[config.mk]
export PLATFORM = asap7
export DESIGN_NAME = debounce_scan_ctrl
export DESIGN_NICKNAME = d
export VERILOG_FILES = /design/src/rtl/debounce_pkg.sv /design/src/rtl/tick_prescaler.sv /design/src/rtl/debounce_scan_ctrl.sv
export SDC_FILE = /design/constraint.sdc
export NUM_CORES = 1
export LEC_CHECK = 0
export ABC_CLOCK_PERIOD_IN_PS = 316
export BUFFER_PORTS_ARGS = -buffer_cell BUFx2_ASAP7_75t_R
export CAP_MARGIN = 30
export CORE_ASPECT_RATIO = 1.5
export CORE_MARGIN = 1.5
export CORE_UTILIZATION = 60
export CORNER = TC
export DETAILED_ROUTE_END_ITERATION = 8
export PLACE_DENSITY = 0.78
export SLEW_MARGIN = 20
export SYNTH_ARGS = -nofsm -noshare
export SYNTH_HDL_FRONTEND = slang
export SYNTH_HIERARCHICAL = 1
export SYNTH_MINIMUM_KEEP_SIZE = 0
export SYNTH_SLANG_ARGS = --single-unit
export TNS_END_PERCENT = 100
[constraint.sdc]
# times in ps, capacitances in fF
create_clock -name i_clk -period 316 [get_ports i_clk]
set_input_delay 15.8 -clock i_clk [delete_from_list [all_inputs] [get_ports i_clk]]
set_output_delay 15.8 -clock i_clk [all_outputs]
set_load 10 [all_outputs]
[src/rtl/debounce_pkg.sv]
// Shared types and defaults for the multi-button debounce scanner.
package debounce_pkg;

    typedef enum logic {S_IDLE, S_SCAN} scan_state_t;

    localparam int DEF_TICK_DIV   = 26214;
    localparam int DEF_STABLE_CNT = 5;
    localparam int DEF_CNT_W      = 3;

    function automatic int idx_width(input int n);
        return (n <= 1) ? 1 : $clog2(n);
    endfunction

endpackage

[src/rtl/tick_prescaler.sv]
// Free-running divider producing a one-cycle strobe every TICK_DIV clocks.
module tick_prescaler
    import debounce_pkg::*;
#(
    parameter int TICK_DIV = DEF_TICK_DIV
) (
    input  logic i_clk,
    input  logic i_rst,
    output logic o_tick
);

    localparam int W = (TICK_DIV <= 1) ? 1 : $clog2(TICK_DIV);

    logic [W-1:0] r_cnt;
    logic         w_wrap;

    assign w_wrap = (r_cnt == W'(TICK_DIV - 1));

    always_ff @(posedge i_clk or posedge i_rst) begin
        if (i_rst)
            r_cnt <= '0;
        else if (w_wrap)
            r_cnt <= '0;
        else
            r_cnt <= r_cnt + W'(1);
    end

    assign o_tick = w_wrap;

endmodule

[src/rtl/debounce_scan_ctrl.sv]
// Multi-button debouncer: one compare/increment datapath visits each button
// once per sample tick; levels, press pulses and size toggles are registered.
module debounce_scan_ctrl
    import debounce_pkg::*;
#(
    parameter int N_BTN      = 4,
    parameter int TICK_DIV   = DEF_TICK_DIV,
    parameter int STABLE_CNT = DEF_STABLE_CNT,
    parameter int CNT_W      = DEF_CNT_W
) (
    input  logic             i_clk,
    input  logic             i_rst,
    input  logic [N_BTN-1:0] i_btn,
    input  logic             i_run_flag,
    output logic             o_tick,
    output logic [N_BTN-1:0] o_btn_level,
    output logic [N_BTN-1:0] o_btn_press,
    output logic [N_BTN-1:0] o_size_flag,
    output logic             o_busy
);

    localparam int IDX_W = idx_width(N_BTN);

    // A tick arriving mid-scan would be lost, so the period must cover a full scan.
    if (TICK_DIV <= N_BTN + 1) begin : g_bad_div
        $error("debounce_scan_ctrl: TICK_DIV must exceed N_BTN+1");
    end
    if (STABLE_CNT >= (1 << CNT_W)) begin : g_bad_cnt
        $error("debounce_scan_ctrl: CNT_W too narrow for STABLE_CNT");
    end

    logic                        w_tick;
    logic [N_BTN-1:0]            r_sync1, r_sync2;
    scan_state_t                 r_state, w_state_nxt;
    logic [IDX_W-1:0]            r_idx, w_idx_nxt;
    logic [N_BTN-1:0][CNT_W-1:0] r_cnt;
    logic [N_BTN-1:0]            r_level, r_press, r_size;

    logic                        w_slot_s, w_slot_lvl, w_scan;
    logic [CNT_W-1:0]            w_slot_cnt;

    tick_prescaler #(.TICK_DIV(TICK_DIV)) u_prescaler (
        .i_clk  (i_clk),
        .i_rst  (i_rst),
        .o_tick (w_tick)
    );

    always_ff @(posedge i_clk or posedge i_rst) begin
        if (i_rst) begin
            r_sync1 <= '0;
            r_sync2 <= '0;
        end else begin
            r_sync1 <= i_btn;
            r_sync2 <= r_sync1;
        end
    end

    always_ff @(posedge i_clk or posedge i_rst) begin
        if (i_rst) begin
            r_state <= S_IDLE;
            r_idx   <= '0;
        end else begin
            r_state <= w_state_nxt;
            r_idx   <= w_idx_nxt;
        end
    end

    always_comb begin
        w_state_nxt = r_state;
        w_idx_nxt   = r_idx;
        case (r_state)
            S_IDLE: begin
                if (w_tick) begin
                    w_state_nxt = S_SCAN;
                    w_idx_nxt   = '0;
                end
            end
            S_SCAN: begin
                if (r_idx == IDX_W'(N_BTN - 1)) begin
                    w_state_nxt = S_IDLE;
                    w_idx_nxt   = '0;
                end else begin
                    w_idx_nxt = r_idx + IDX_W'(1);
                end
            end
            default: begin
                w_state_nxt = S_IDLE;
                w_idx_nxt   = '0;
            end
        endcase
    end

    assign w_scan     = (r_state == S_SCAN);
    assign w_slot_s   = r_sync2[r_idx];
    assign w_slot_lvl = r_level[r_idx];
    assign w_slot_cnt = r_cnt[r_idx];

    // Shared slot datapath: only the channel selected by r_idx is touched.
    always_ff @(posedge i_clk or posedge i_rst) begin
        if (i_rst) begin
            r_cnt   <= '0;
            r_level <= '0;
            r_press <= '0;
            r_size  <= '0;
        end else begin
            r_press <= '0;
            if (w_scan) begin
                if (w_slot_s == w_slot_lvl) begin
                    r_cnt[r_idx] <= '0;
                end else if (w_slot_cnt == CNT_W'(STABLE_CNT - 1)) begin
                    r_cnt[r_idx]   <= '0;
                    r_level[r_idx] <= w_slot_s;
                    if (w_slot_s) begin
                        r_press[r_idx] <= 1'b1;
                        if (!i_run_flag)
                            r_size[r_idx] <= ~r_size[r_idx];
                    end
                end else begin
                    r_cnt[r_idx] <= w_slot_cnt + CNT_W'(1);
                end
            end
        end
    end

    assign o_tick      = w_tick;
    assign o_busy      = w_scan;
    assign o_btn_level = r_level;
    assign o_btn_press = r_press;
    assign o_size_flag = r_size;

endmodule
==> flow_metrics.tcl, run 1 <==
set metrics [dict create \
    setup_viol 0 \
    grt_overflow_total 0 \
    period_minus_slack_ps 308 \
    clkSinkCount 50 \
    powerDensity_nw_per_um2 4850 \
    maxSlewViolCount 0 \
    drt-wirelength-per-cell_um 1.54 \
    globalplace.congestion 0.526 \
    worstPathRequired_ps 360 \
    synthCells 243 \
    vias 2428 \
    ys_ff_latch 50 \
    grt_max_degree 23 \
    hold-worst-slack_ps -1.95 \
    port_buffers 20 \
    finalHoldViolations 6 \
    cp_max_fo 8 \
    cpMaxStageDelayCell "DFFASRHQNx1" \
    cts_buffers 5 \
    cts_tree "done" \
    coreArea_um2 60.2 \
    endpoint_kind "flop" \
    arrival_ps 352 \
    drc 0 \
    rr_startpoint "r_idx[1]$_DFFE_PP0P_" \
    path_class "flop to flop" \
    p_leak_uw 0.0347 \
    ys_types 32 \
    diodes 0 \
    dieArea_um2 119 \
    start_util_pct 61.7 \
    syn_avg_cell_area_um2 0.153 \
    h-tree-depth 2 \
    placed_area_um2 42.2 \
    hold_path.class "primary input to async pin" \
    max_freq_mhz 3250 \
    syn2layout_area_growth_pct 20.8 \
    rr_worst_depth 7 \
    max_slew.worst_pin.slew_ps 142 \
    dpl.hpwl_um 444 \
    reg2reg_slack_ps 8 \
    fill_cells 332 \
    die_w_um 9.42 \
    worst_setup_path_start_kind "flop" \
    drtPass1Iterations 3 \
    fin_crit_sh_pct 97.5 \
    rows 35 \
    io_pins 21 \
    grt_use_total_pct 6.77 \
    grt_pass1_wl_mm 1.04 \
    m2_usage_pct 12.4 \
    slowest_delay_ps 74 \
    rsz0062_at_grt "no" \
    synth-seq-area-share_pct 51.0 \
    status "complete, but fails checks" \
    cts_root_buf "BUFx2" \
    m3_usage_pct 16.4 \
    worst_r2r_endpoint "o_size_flag[2]$_DFFE_PP0P_" \
    cp_cell_sequence "BUFx3 -> INVx2 -> AO211x2 -> OA211x2 -> AND5x2 -> AND3x1 -> AO21x2" \
    nNetsFinal 347 \
    grt_busiest_layer "M3" \
    cap_violations 0 \
    clk_pin_slew_ps 53 \
    wl_um 634 \
    die_h_um 12.6 \
    use_m4_pct 1.48 \
    postRouteAntennaNets 0 \
    tns_ps 0 \
    viasPerCell 5.91 \
    violations "negative hold slack" \
    fin_worst_skew_ps 7.88 \
    clock_latency_ps 60 \
    grt_pass1_vias 2344 \
    finalInstanceArea_um2 44.9 \
    worst_slew_margin_rel_pct 55.8 \
    drt_iter0_drc 29 \
    clockBufferDepth 2 \
    yosys_warnings 33 \
    netlist_area_um2 37.2 \
    peakVddDrop_mv 1.71 \
    drive_gt1_share_pct 32.3 \
]
-- registers in the layout, summed over array words and instances, names as in the netlist --
register,flops
o_btn_press,4
r_cnt,12
r_sync1,4
r_idx,2
o_btn_level,4
o_size_flag,4
r_sync2,4
o_busy,1
u_prescaler/r_cnt,15
-- power by group --
part / internal, uW / total, uW / switching (uW)
clock: 22.4 / 88.4 / 66.0
sequential: 112 / 112 / 0.524
combinational: 5.47 / 16.9 / 11.4
-- cells by family (layout without fill, tap and decap cells) --
family / after synthesis / count (layout) / share of synthesized area, %
XOR/XNOR: 12 / 12 / 5.18
AO/OA/AOI/OAI: 44 / 44 / 13.7
AND/OR/NAND/NOR: 87 / 87 / 21.9
other: 2 / 50 / 0.235
flip-flops: 50 / 50 / 51.0
buffers and inverters: 48 / 98 / 7.89
-- worst max-delay path by stage --
stage / start / end / depth (start not counted)
6_report: r_idx[1]$_DFFE_PP0P_ / o_size_flag[2]$_DFFE_PP0P_ / 7
3_5_place_dp: r_idx[1]$_DFFE_PP0P_ / o_btn_level[1]$_DFFE_PP0P_ / 7
5_1_grt: r_idx[1]$_DFFE_PP0P_ / o_size_flag[0]$_DFFE_PP0P_ / 7
4_1_cts: u_prescaler/r_cnt[1]$_DFF_PP0_ / o_tick / 5
2_1_floorplan: u_prescaler/r_cnt[1]$_DFF_PP0_ / o_busy$_DFF_PP0_ / 5
3_3_place_gp: r_idx[1]$_DFFE_PP0P_ / o_btn_level[1]$_DFFE_PP0P_ / 7
-- per-stage QoR --
stage	std cells	worst slack, ps	util (%)	power [uW]	hold slack [ps]
after global placement	378	21.0	70.1	129	21.2
after detailed placement	378	17.3	70.1	130	21.3
after floorplan	291	10.4	-	127	5.42
final	411	7.93	74.5	218	-1.95
after CTS	411	0.576	74.4	218	0.566
after global routing	411	1.17	74.5	225	4.32
-- critical path, delay by kind of cell, from the launching register on --
| family | cells | cell delay [ps] |
|---|---|---|
| compound gates | 3 | 82 |
| flops | 1 | 74 |
| buf+inv | 2 | 49 |
| simple gates | 2 | 85 |
-- layer usage --
metal  vias to the layer above  wire length [um]
M1                         944                 -
M6                           0                 0
M4                          23                40
M2                        1323               201
M3                         138               375
M7                           -                 0
M5                           0                17
-- cell usage after synthesis --
master / instances / area (um2)
OR3x1: 10 / 0.875
NOR2x1: 7 / 0.612
AO22x1: 4 / 0.525
BUFx3: 2 / 0.175
AND5x2: 1 / 0.292
XOR2x2: 8 / 1.28
TIEHIx1: 2 / 0.0875
BUFx12f: 2 / 0.525
AND2x2: 12 / 1.05
OA211x2: 9 / 1.05
INVx1: 35 / 1.53
AND3x1: 26 / 2.27
OAI21x1: 6 / 0.700
XNOR2x2: 4 / 0.642
OAI22x1: 4 / 0.583
INVx2: 2 / 0.117
OA21x2: 2 / 0.204
NAND2x2: 1 / 0.146
NOR2x2: 1 / 0.146
NAND2x1: 18 / 1.57
OR2x2: 1 / 0.0875
AO211x2: 2 / 0.467
AND4x1: 1 / 0.102
BUFx2: 6 / 0.437
AND2x4: 1 / 0.146
AO21x2: 4 / 0.408
OR4x1: 6 / 0.612
DFFASRHQNx1: 50 / 19.0
AOI21x1: 1 / 0.117
OR5x1: 2 / 0.233
BUFx6f: 1 / 0.146
AO21x1: 12 / 1.05
-- cells in the final DEF, fill, tap and decap left out, types with 2 or more instances in the layout --
master | Yosys | routed
AND2x2 | 12 | 12
AND3x1 | 26 | 26
AO211x2 | 2 | 2
AO21x1 | 12 | 12
AO21x2 | 4 | 4
AO22x1 | 4 | 4
BUFx2 | 6 | 42
BUFx3 | 2 | 14
DFFASRHQNx1 | 50 | 50
INVx1 | 35 | 34
INVx2 | 2 | 3
INVx6 | 0 | 2
NAND2x1 | 18 | 18
NOR2x1 | 7 | 7
OA211x2 | 9 | 9
OA21x2 | 2 | 2
OAI21x1 | 6 | 6
OAI22x1 | 4 | 4
OR3x1 | 10 | 10
OR4x1 | 6 | 6
OR5x1 | 2 | 2
TIEHIx1 | 2 | 50
XNOR2x2 | 4 | 4
XOR2x2 | 8 | 8
-- cell type report --
type                            count  area (um2)  share of cell area (%)
Tap cell                           70        2.04                    4.55
Multi-Input combinational cell    143        15.2                    33.8
Inverter                           37        1.66                    3.70
Clock buffer                        5       0.365                   0.812
Clock inverter                      3       0.306                   0.682
Tie cell                           50        2.19                    4.87
Timing Repair Buffer               53        4.18                    9.32
Sequential cell                    50        19.0                    42.2
-- what timing repair did --
action                                  in CTS  in global routing
gates cloned                                 0                  0
pin swaps                                    0                  1
endpoints found under the setup margin       1                  2
gates resized for setup                      0                  3
hold buffers                                18                  0
setup buffers                                7                  0
hold endpoints to repair                    35                  0
(Power assumes the default switching activity.)
==> inputs of run 2 (changes only) <==
--- a/config.mk
+++ b/config.mk
@@ -10,10 +10,10 @@
 export CAP_MARGIN = 30
 export CORE_ASPECT_RATIO = 1.5
 export CORE_MARGIN = 1.5
-export CORE_UTILIZATION = 60
+export CORE_UTILIZATION = 44
 export CORNER = TC
 export DETAILED_ROUTE_END_ITERATION = 8
-export PLACE_DENSITY = 0.78
+export PLACE_DENSITY = 0.6
 export SLEW_MARGIN = 20
 export SYNTH_ARGS = -nofsm -noshare
 export SYNTH_HDL_FRONTEND = slang
==> flow_metrics.tcl, run 2 (synthesized netlist as in run 1, its figures left out) <==
set metrics [dict create \
    status "complete, no violations" \
    fin_worst_skew_ps 3.76 \
    final_util_pct 54.3 \
    rows 41 \
    die_w_um 10.5 \
    switchingPower_uw 71.7 \
    grt_max_degree 19 \
    clockBufferDepth 2 \
    cts_buffers 5 \
    fin_crit_sh_pct 95.7 \
    setup.worst_path.end "o_size_flag[3]$_DFFE_PP0P_" \
    rr_worst_depth 7 \
    start_util_pct 45.0 \
    diodes 0 \
    cap_violations 0 \
    peakVddDrop_mv 2.25 \
    reg.largest.list "u_prescaler/r_cnt (15), r_cnt (12)" \
    final_cell_mix "50 x DFFASRHQNx1, 50 x TIEHIx1, 34 x INVx1, 32 x BUFx2, 26 x AND3x1" \
    port_buffers 20 \
    worst_r2r_endpoint "o_size_flag[3]$_DFFE_PP0P_" \
    cp_cell_sequence "BUFx3 -> AND2x2 -> AO211x2 -> OA211x2 -> AND5x2 -> AND3x1 -> AO21x2" \
    crit_start "r_idx[1]$_DFFE_PP0P_" \
    grt_pass1_wl_mm 1.04 \
    coreArea_um2 82.5 \
    max_slew.worst_pin.slew_ps 151 \
    arrival_ps 345 \
    power_uw 231 \
    p_leak_uw 0.0341 \
    clock_latency_ps 59 \
    p_sw_share_pct 31.1 \
    clk_pin_slew_ps 27 \
    vias 2322 \
    reg2reg_slack_ps 14 \
    globalplace.congestion 0.546 \
    syn2layout_area_growth_pct 20.6 \
    viasPerCell 5.60 \
    powerDensity_nw_per_um2 5160 \
    top_register "u_prescaler/r_cnt" \
    h-tree-depth 2 \
    worst_setup_path_start_kind "flop" \
    grt_overflow_total 0 \
    rsz0062_at_grt "no" \
    slowest_delay_ps 67 \
    wl_um 635 \
    cp_max_fo 12 \
    regArea_um2 19.0 \
    cts_tree "done" \
    period_minus_slack_ps 302 \
    fill_cells 453 \
    grt_pass1_vias 2211 \
    tns_ps 0 \
    nNetsFinal 339 \
    drive_gt1_share_pct 30.6 \
    largest_reg_flops 15 \
    cts_root_buf "BUFx4" \
    finalHoldViolations 0 \
    p_seq_share_pct 48.9 \
    grt_use_total_pct 5.41 \
    clkSinkCount 50 \
    intPower_uw 159 \
    drt_iter0_drc 48 \
    dpl.hpwl_um 490 \
    postRouteAntennaNets 0 \
    io_pins 21 \
    clkPwrFrac_pct 44.3 \
    dieArea_um2 150 \
    drt-wirelength-per-cell_um 1.53 \
    path_class "flop to flop" \
    max_freq_mhz 3310 \
    setup_viol 0 \
    worst_slew_margin_rel_pct 52.7 \
    drtPass1Iterations 3 \
    maxSlewViolCount 0 \
    die_h_um 14.3 \
    hold_path.class "primary input to async pin" \
    endpoint_kind "flop" \
    rr_startpoint "r_idx[1]$_DFFE_PP0P_" \
    cpMaxStageDelayCell "DFFASRHQNx1" \
    worstPathRequired_ps 359 \
    power_frac_comb_pct 6.8 \
    drc 0 \
    multi_input_area_um2 15.2 \
]
[run 2: cell count changes in the layout (fill, tap and decap cells not counted)]
| cell | change |
|---|---|
| BUFx4 | +5 |
| BUFx4f | -1 |
| BUFx3 | -3 |
| INVx3 | +1 |
| INVx6 | -2 |
| BUFx2 | -10 |
| BUFx6f | +1 |
| BUFx8 | +1 |
[run 2: final cells by class]
| type | count | share of cell area, % |
|---|---|---|
| repair buffers | 45 | 8.01 |
| well taps | 82 | 5.34 |
| flip-flops and latches | 50 | 42.3 |
| multi-input cells | 143 | 33.9 |
| tie cells | 50 | 4.88 |
| clock inverters | 2 | 0.326 |
| inverters | 37 | 3.71 |
| clock buffers | 6 | 1.53 |
[run 2: metal layers]
layer | routed length, um | global-route usage [%]
M7 | 0 | 0
M6 | 0 | 0
M5 | 19 | 1.82
M4 | 26 | 1.40
M3 | 363 | 12.3
M2 | 226 | 10.5
[run 2: repair_timing]
action                                  4_1_cts  5_1_grt
gates resized for setup                       3        1
pin swaps                                     0        0
endpoints found under the setup margin        1        1
setup buffers                                 0        1
hold endpoints to repair                     36        0
hold buffers                                 13        0
[run 2: critical path, delay by kind of cell (launching register included)]
family	cells	cell delay, ps
compound gates	3	75
buf+inv	1	34
flops	1	67
simple gates	3	110
[run 2: metrics by stage]
step	worst slack (ps)	hold slack (ps)	cells	area, um2
final	13.7	0.0841	415	44.8
after global routing	3.45	2.26	415	44.8
after CTS	0.438	1.18	414	44.7
after detailed placement	18.0	21.3	393	42.8
after global placement	19.3	21.2	393	42.8
after floorplan	10.4	5.42	291	39.2
[run 2: worst min-delay path by stage]
stage	start	to	slack [ps]	cells after the start
2_1_floorplan	i_btn[0]	r_sync1[0]$_DFF_PP0_	5	0
3_3_place_gp	i_btn[2]	r_sync1[2]$_DFF_PP0_	21	1
3_5_place_dp	i_btn[2]	r_sync1[2]$_DFF_PP0_	21	1
4_1_cts	i_rst	u_prescaler/r_cnt[8]$_DFF_PP0_	1	3
5_1_grt	i_btn[1]	r_sync1[1]$_DFF_PP0_	2	4
6_report	i_rst	u_prescaler/r_cnt[11]$_DFF_PP0_	0.08	3
[run 2: power groups by stage]
stage	clock network (uW)	logic, uW	registers, uW
after floorplan	0	10.7	117
after global placement	0	12.9	117
after detailed placement	0	13.0	117
after CTS	104	15.6	113
after global routing	109	17.0	113
final	102	15.7	113
==> inputs of run 3 (changes only) <==
--- a/config.mk
+++ b/config.mk
@@ -13,6 +13,7 @@
 export CORE_UTILIZATION = 44
 export CORNER = TC
 export DETAILED_ROUTE_END_ITERATION = 8
+export HOLD_SLACK_MARGIN = 10.0
 export PLACE_DENSITY = 0.6
 export SLEW_MARGIN = 20
 export SYNTH_ARGS = -nofsm -noshare
==> flow_metrics.tcl, run 3 (synthesized netlist as in run 1, its figures left out) <==
set metrics [dict create \
    setup_viol 0 \
    crit_family "simple AND/OR/NAND/NOR gates" \
    grt_use_total_pct 5.45 \
    largest_reg_flops 15 \
    cts_root_buf "BUFx4" \
    grt_pass1_wl_mm 1.05 \
    wl_um 640 \
    tns_ps 0 \
    cts_buffers 5 \
    powerDensity_nw_per_um2 5130 \
    rows 41 \
    drt-wirelength-per-cell_um 1.52 \
    clkSinkCount 50 \
    h-tree-depth 2 \
    fin_ws_ps 14.0 \
    fin_crit_sh_pct 95.6 \
    max_freq_mhz 3310 \
    coreArea_um2 82.5 \
    status "complete, no violations" \
    drive_gt1_share_pct 31.7 \
    grt_max_degree 19 \
    cpMaxStageDelayCell "DFFASRHQNx1" \
    placed_area_um2 42.8 \
    finalHoldViolations 0 \
    path_class "flop to flop" \
    die_w_um 10.5 \
    drt_iter0_drc 49 \
    cp_cell_sequence "BUFx3 -> AND2x2 -> AO211x2 -> OA211x2 -> AND5x2 -> AND3x1 -> AO21x2" \
    top_register "u_prescaler/r_cnt" \
    vias 2347 \
    cap_violations 0 \
    grt_overflow_total 0 \
    worstPathRequired_ps 359 \
    p_leak_uw 0.0344 \
    drc 0 \
    grt_pass1_vias 2255 \
    critPathBufInv 1 \
    reg.largest.list "u_prescaler/r_cnt (15), r_cnt (12)" \
    clockBufferDepth 2 \
    dpl.hpwl_um 490 \
    period_minus_slack_ps 302 \
    cts_tree "done" \
    endpoint_kind "flop" \
    finalInstanceArea_um2 45.2 \
    worst_slew_margin_rel_pct 52.5 \
    port_buffers 20 \
    nNetsFinal 344 \
    hold_path.class "primary input to async pin" \
    cp_max_fo 12 \
    power_uw 232 \
    maxSlewViolCount 0 \
    dieArea_um2 150 \
    rsz0062_at_grt "no" \
    reg2reg_slack_ps 14 \
    clock_latency_ps 58 \
    die_h_um 14.3 \
    fin_worst_skew_ps 3.33 \
    start_util_pct 45.0 \
    worst_setup_path_start_kind "flop" \
    syn2layout_area_growth_pct 21.5 \
    peakVddDrop_mv 2.26 \
    diodes 0 \
    final_cell_mix "50 x DFFASRHQNx1, 50 x TIEHIx1, 37 x BUFx2, 34 x INVx1, 26 x AND3x1" \
    postRouteAntennaNets 0 \
    globalplace.congestion 0.546 \
    slowest_delay_ps 67 \
    max_slew.worst_pin.slew_ps 152 \
    hold-worst-slack_ps 17.4 \
    dp_slack_ps 18.0 \
    viasPerCell 5.59 \
    drtPass1Iterations 4 \
    arrival_ps 345 \
    clk_pin_slew_ps 27 \
    io_pins 21 \
]
[run 3: through the flow]
step	std cells	utilization, %
floorplan	291	-
global placement	393	51.9
detailed placement	393	51.9
CTS	419	54.6
global route	420	54.7
finish	420	54.7
[run 3: what timing repair did]
| item | in CTS | in global routing |
|---|---|---|
| gates resized for setup | 3 | 1 |
| hold endpoints to repair | 36 | 0 |
| setup endpoints to repair | 1 | 1 |
| setup buffers | 0 | 1 |
| hold buffers | 18 | 0 |
| pin swaps | 0 | 0 |
[run 3: report_power, final]
group          total, uW  leakage (uW)  internal (uW)  switching [uW]
Clock                102      0.000989           42.0            60.0
Sequential           113       0.00754            112           0.500
Combinational       16.7        0.0259           5.47            11.2
Total                232        0.0344            160            71.7
[run 3: tightest hold or removal path, delay by kind of cell]
family,cells,cell delay [ps]
buffers and inverters,4,99
[run 3: final cells by class]
cell class                      count  area (um2)
Clock buffer                        6       0.685
Clock inverter                      2       0.146
Fill cell                         456        37.3
Inverter                           37        1.66
Multi-Input combinational cell    143        15.2
Sequential cell                    50        19.0
Tap cell                           82        2.39
Tie cell                           50        2.19
Timing Repair Buffer               50        3.95
[run 3: metal layers]
| metal | part of all wire [%] | routed length [um] | GRT usage, % | up-vias |
|---|---|---|---|---|
| M1 | - | - | - | 938 |
| M2 | 35 | 224 | 10.5 | 1319 |
| M3 | 57 | 365 | 12.4 | 73 |
| M4 | 4.5 | 29 | 1.40 | 17 |
| M5 | 3.1 | 20 | 1.90 | 0 |
| M6 | 0 | 0 | 0 | 0 |
| M7 | 0 | 0 | 0 | - |
[run 3: path summary, 6_finish.rpt]
kind                                      start                        endpoint  depth (start not counted)
min                                       i_rst  u_prescaler/r_cnt[8]$_DFF_PP0_                          4
min in group i_clk                     i_btn[3]            r_sync1[3]$_DFF_PP0_                          5
max reg2reg                r_idx[1]$_DFFE_PP0P_      o_size_flag[3]$_DFFE_PP0P_                          7
min reg2reg                r_sync1[2]$_DFF_PP0_            r_sync2[2]$_DFF_PP0_                          1
max                        r_idx[1]$_DFFE_PP0P_      o_size_flag[3]$_DFFE_PP0P_                          7
max in group asynchronous                 i_rst            r_sync1[1]$_DFF_PP0_                          5
